===== src/rtl/pipe_decode.sv =====
// pipe_decode: pipelined instruction-decode stage.
// Holds an NREG x WIDTH register file with a write-back port. It sign-extends
// the immediate and detects load-use hazards. Decoded operands and controls
// are latched into an ID/EX register that uses valid/ready handshakes on both
// sides.
// Optional macro WB_BYPASS_EN: a same-cycle write-back becomes visible to the
// operand reads (write-through). When the macro is undefined, a read returns
// the pre-write contents.
module pipe_decode #(
  parameter int  WIDTH = 32,
  parameter int  NREG  = 32,
  parameter int  IMM_W = 16,
  localparam int AW    = $clog2(NREG)
) (
  input  logic             clk,
  input  logic             rst,
  input  logic             in_valid,
  output logic             in_ready,
  input  logic [31:0]      instr,
  input  logic             regDst,
  input  logic             regWrite,
  input  logic             memRead,
  input  logic             memToReg,
  input  logic             wb_en,
  input  logic [AW-1:0]    wb_addr,
  input  logic [WIDTH-1:0] wb_data,
  output logic             out_valid,
  input  logic             out_ready,
  output logic [WIDTH-1:0] out_rs_data,
  output logic [WIDTH-1:0] out_rt_data,
  output logic [WIDTH-1:0] out_imm,
  output logic [AW-1:0]    out_dest,
  output logic             out_regWrite,
  output logic             out_memRead,
  output logic             out_memToReg,
  output logic             stall
);

  logic [WIDTH-1:0] regs [NREG];
  logic [AW-1:0]    rs, rt, rd, dest;
  logic [WIDTH-1:0] rs_data, rt_data, imm;
  logic             hz, accept;
  logic             unused_instr;

  // Register-number fields; only the low AW bits of each field address the file.
  assign rs   = instr[21 +: AW];
  assign rt   = instr[16 +: AW];
  assign rd   = instr[11 +: AW];
  assign dest = regDst ? rd : rt;
  assign imm  = {{(WIDTH-IMM_W){instr[IMM_W-1]}}, instr[IMM_W-1:0]};

  // Opcode/funct bits are consumed by the control decoder, not by this stage.
  assign unused_instr = ^instr;

  // Write-back into the register file; register 0 is never written, so it stays 0.
  always_ff @(posedge clk or negedge rst) begin
    if (!rst) begin
      for (int i = 0; i < NREG; i++) regs[i] <= '0;
    end else if (wb_en && (wb_addr != '0)) begin
      regs[wb_addr] <= wb_data;
    end
  end

  // Combinational operand reads, with optional write-through of the write-back port.
  always_comb begin
    rs_data = regs[rs];
    rt_data = regs[rt];
`ifdef WB_BYPASS_EN
    if (wb_en && (wb_addr != '0) && (wb_addr == rs)) rs_data = wb_data;
    if (wb_en && (wb_addr != '0) && (wb_addr == rt)) rt_data = wb_data;
`endif
    if (rs == '0) rs_data = '0;
    if (rt == '0) rt_data = '0;
  end

  // The input is blocked when the load in the ID/EX register feeds this instruction.
  assign hz       = in_valid & out_valid & out_memRead & (out_dest != '0) &
                    ((out_dest == rs) | (out_dest == rt));
  assign stall    = hz;
  assign in_ready = (~out_valid | out_ready) & ~hz;
  assign accept   = in_valid & in_ready;

  // ID/EX register: load on accept, drain to a bubble when consumed, otherwise hold.
  always_ff @(posedge clk or negedge rst) begin
    if (!rst) begin
      out_valid    <= 1'b0;
      out_rs_data  <= '0;
      out_rt_data  <= '0;
      out_imm      <= '0;
      out_dest     <= '0;
      out_regWrite <= 1'b0;
      out_memRead  <= 1'b0;
      out_memToReg <= 1'b0;
    end else if (accept) begin
      out_valid    <= 1'b1;
      out_rs_data  <= rs_data;
      out_rt_data  <= rt_data;
      out_imm      <= imm;
      out_dest     <= dest;
      out_regWrite <= regWrite;
      out_memRead  <= memRead;
      out_memToReg <= memToReg;
    end else if (out_valid && out_ready) begin
      out_valid    <= 1'b0;
    end
  end

endmodule


===== config.mk =====
export PLATFORM = ihp-sg13g2
export DESIGN_NAME = pipe_decode
export DESIGN_NICKNAME = d
export VERILOG_FILES = /design/src/rtl/pipe_decode.sv
export SDC_FILE = /design/constraint.sdc
export NUM_CORES = 2
export LEC_CHECK = 0
export BUFFER_PORTS_ARGS = -buffer_cell sg13g2_buf_4
export CAP_MARGIN = 30
export CORE_AREA = 18 18 672 349
export CTS_BUF_LIST = sg13g2_buf_8 sg13g2_buf_16
export CTS_CLUSTER_DIAMETER = 40
export DETAILED_ROUTE_END_ITERATION = 10
export DIE_AREA = 0 0 690 367
export PLACE_DENSITY = 0.8
export SYNTH_ARGS = -nofsm -noshare
export SYNTH_HDL_FRONTEND = slang
export SYNTH_SLANG_ARGS = --single-unit

===== constraint.sdc =====
create_clock -name clk -period 1.8 [get_ports clk]
set_input_delay 0 -clock clk [delete_from_list [all_inputs] [get_ports clk]]
set_output_delay 0 -clock clk [all_outputs]
set_load 0.01 [all_outputs]

==> run metrics <==
violated checks fanout limit; I/O pin cnt 185; family with the most delay on the worst path buffers and inverters; # fillers 9,938; CP Launch Type register; R2R Path Start out_dest[0]$_DFFE_PN0P_; Crit. End Element register; cts bufs inserted 189; initial antenna violation count 1; Chip Width 690 um; Yosys reg bits 1,081; Mapped Nets 4,167; worst hold slack 116 ps; synth unique cells 34; Remaining Overflow, GRT 0; area post-placement approximately 110,000 um^2; Int Power 61.2 mW; post-synthesis sequential area ratio 0.497; global-route wire length before repair 386 mm; Hold Path End regs[830]$_DFFE_PN0P_; Final nets roughly 5.1k; Layout area overhead 15.1%; Metal4 Routed Length 10.1 mm; crit-path max FO 5; # DRC 0; post-layout util 0.571; crit path time final about 1800 ps; Setup CP Type register to register; Slew Limit Headroom 0.757; area occupied by multi-input gates 46,700 um^2; H-tree depth 5; Net Sw Frac 0.196; Via density between 7 and 8; Tot Pwr ~76 mW; Clock Tree Root buf_16; drt initial violations around 2.6k; P_sw 14.9 mW; max-fanout violation count 1; DR WL/cell 54.6 um; Hold Path Origin wb_addr[2]; max-cap violations 0; Reg power frac 0.543; most frequent cell after synthesis mux2_1; top cells by count, synth mux2_1, dfrbpq_1, mux4_1, buf_1, buf_4; critical path cell sequence buf_1, nor4_1, nand2b_1, nand4_1, buf_2, o21ai_1, buf_2, buf_8, buf_8, a21oi_1, buf_2, a21o_1; Cells after Synth 4,089; Final Hold Fails 0; clock sinks approximately 1.1k; routed wire length 274 mm; critical path's slowest cell a21oi_1; Core Rows slightly below 90; Clk Latency, worst-skew pair 430 ps; Most Crowded Layer GR Metal2; Hold Crit Depth 6; Setup WS pre-CTS -289 ps; Setup WS post-layout roughly 22 ps; f_max 0.562 GHz; Critical path buffers and inverters 6; Critical Path RT 2100 ps; floorplan core area 215,000 um^2; post-synth top area cell dfrbpq_1; final setup fails 0; part of the power in combinational logic 0.134; YS warnings 1; power density over the cells 620 nW/um^2; TAP cells 0; RR Endpoint out_rt_data[31]$_DFFE_PN0P_; hpwl dp ~210 mm; crit-path max cell delay 200 ps; Max IR drop VDD roughly 21,000 uV; die area approximately 250,000 um^2; GRT Total Usage 0.136; Synth top area share 0.497; Pins Over Slew Limit 0; status complete, but fails checks; Antenna Violating Nets Remaining 0; ant diodes 0; Avg Synthesized Cell Area 26.1 um^2; Initial Util 0.496; HP Class input pin to register; GRT Metal2 Usage 0.273; dominant cells by area after synthesis dfrbpq_1, mux2_1, mux4_1; Post-Syn Area 107,000 um^2; Port Buffers 178; Metal4 Resource Use GR 0.00528; Die H 367 um; prevailing post-synth register cell dfrbpq_1; LEAKAGE 6900 nW; share of cells above drive strength 1 0.156; Metal3 wire length 146 mm; drt pass-1 iters 5; WL Metal2 approximately 120 mm; Max clock buf depth 4; Metal3 usage 0.263; Final Cycle Share 0.988; r2r setup slk between 20 and 25 ps; critical path data arrival time 2080 ps; Reg2Reg Depth 12; final instance area 123,000 um^2; via count 40.1k; largest net degree at the start of global routing 17; Worst Skew 28.6 ps; Most Frequent Cell on Critical Path buf_2; Clock power frac 0.323; Worst-Margin Slew 609 ps; gpl congestion 0.536; clk slew on worst S/H paths about 20 ps; CTS tree done; sequential cell area 53,000 um^2; vias in the first global route about 42k
power by group through the flow:
stage	Sequential (mW)	Combinational [mW]	Clock, mW
3_5_place_dp	41.3	9.83	0
2_1_floorplan	40.4	7.04	0
5_1_grt	41.6	10.8	25.2
4_1_cts	41.2	10.0	24.3
6_report	41.3	10.2	24.6
3_3_place_gp	41.2	9.64	0
worst max path at each step:
stage	from	end	slack, ps	cells after the start
6_report	out_dest[0]$_DFFE_PN0P_	out_rt_data[31]$_DFFE_PN0P_	20	12
5_1_grt	out_dest[0]$_DFFE_PN0P_	out_rt_data[31]$_DFFE_PN0P_	-10	12
4_1_cts	out_dest[0]$_DFFE_PN0P_	out_rt_data[28]$_DFFE_PN0P_	20	10
3_5_place_dp	instr[23]	out_rt_data[31]$_DFFE_PN0P_	-290	13
3_3_place_gp	instr[18]	out_rt_data[31]$_DFFE_PN0P_	30	12
2_1_floorplan	out_dest[1]$_DFFE_PN0P_	out_imm[15]$_DFFE_PN0P_	520	10
flip-flops by register name, indices dropped and copies added, names as in the netlist:
name          cells
out_rs_data      32
out_memToReg      1
out_dest          5
out_imm          16
out_memRead       1
out_rt_data      32
regs            992
out_regWrite      1
out_valid         1
layer usage:
metal,part of all wire,up-vias
Metal2,0.43,20100
Metal3,0.53,1337
Metal4,0.037,49
Metal1,-,18600
Metal5,0.0041,-
cell usage in the layout (no fill, tap or decap), types with 2 or more instances in the layout:
master	synthesis	final
a221oi_1	41	41
o21ai_1	108	108
buf_16	4	209
nand4_1	2	2
a21o_1	43	43
nor3_2	2	2
nand2b_1	33	33
a22oi_1	138	138
inv_1	13	28
inv_2	1	7
and2_1	22	22
buf_1	183	614
nor4_1	19	19
nor2b_1	30	30
nor3_1	60	60
mux4_1	446	446
nor2_2	1	2
buf_8	96	95
nor2_1	98	97
buf_2	98	214
nand3b_1	6	6
a21oi_1	79	79
nand2_2	2	2
nand3_1	19	19
xor2_1	10	10
dfrbpq_1	1081	1081
nand2_1	80	80
dlygate4sd3_1	0	64
and3_1	5	5
buf_4	149	249
or2_1	12	12
mux2_1	1205	1205
cell type report:
cell class / count / area share
multi-input cells: 2464 / 0.381
flip-flops and latches: 1081 / 0.432
clock inverters: 22 / 0.00111
inverters: 14 / 0.000636
repair buffers: 1242 / 0.111
clock buffers: 203 / 0.0749
cell families after synthesis:
group | share of synthesized area
muxes | 0.365
DFF | 0.497
buffers and inverters | 0.0648
AOI/OAI and AO/OA | 0.0407
and+or+nand+nor | 0.0316
xor gates and xnor gates | 0.00136
stage by stage:
stage          TNS [ps]  instances
6_report              0       5026
5_1_grt           -22.5       5026
4_1_cts               0       5023
3_5_place_dp      -7630       4734
3_3_place_gp          0       4733
2_1_floorplan         0       4089
repair_timing:
item / 4_1_cts / 5_1_grt
setup endpoints to repair: 0 / 16
setup buffers: 0 / 3
gates resized for setup: 0 / 1
hold buffers: 64 / 0
endpoints found under the hold margin: 684 / 0
tightest hold or removal path, delay by kind of cell:
family | cells | cell delay, ps
buffers and inverters | 2 | 170
muxes | 1 | 100
and+or+nand+nor | 3 | 200
Power figures use the tool's default switching activity.
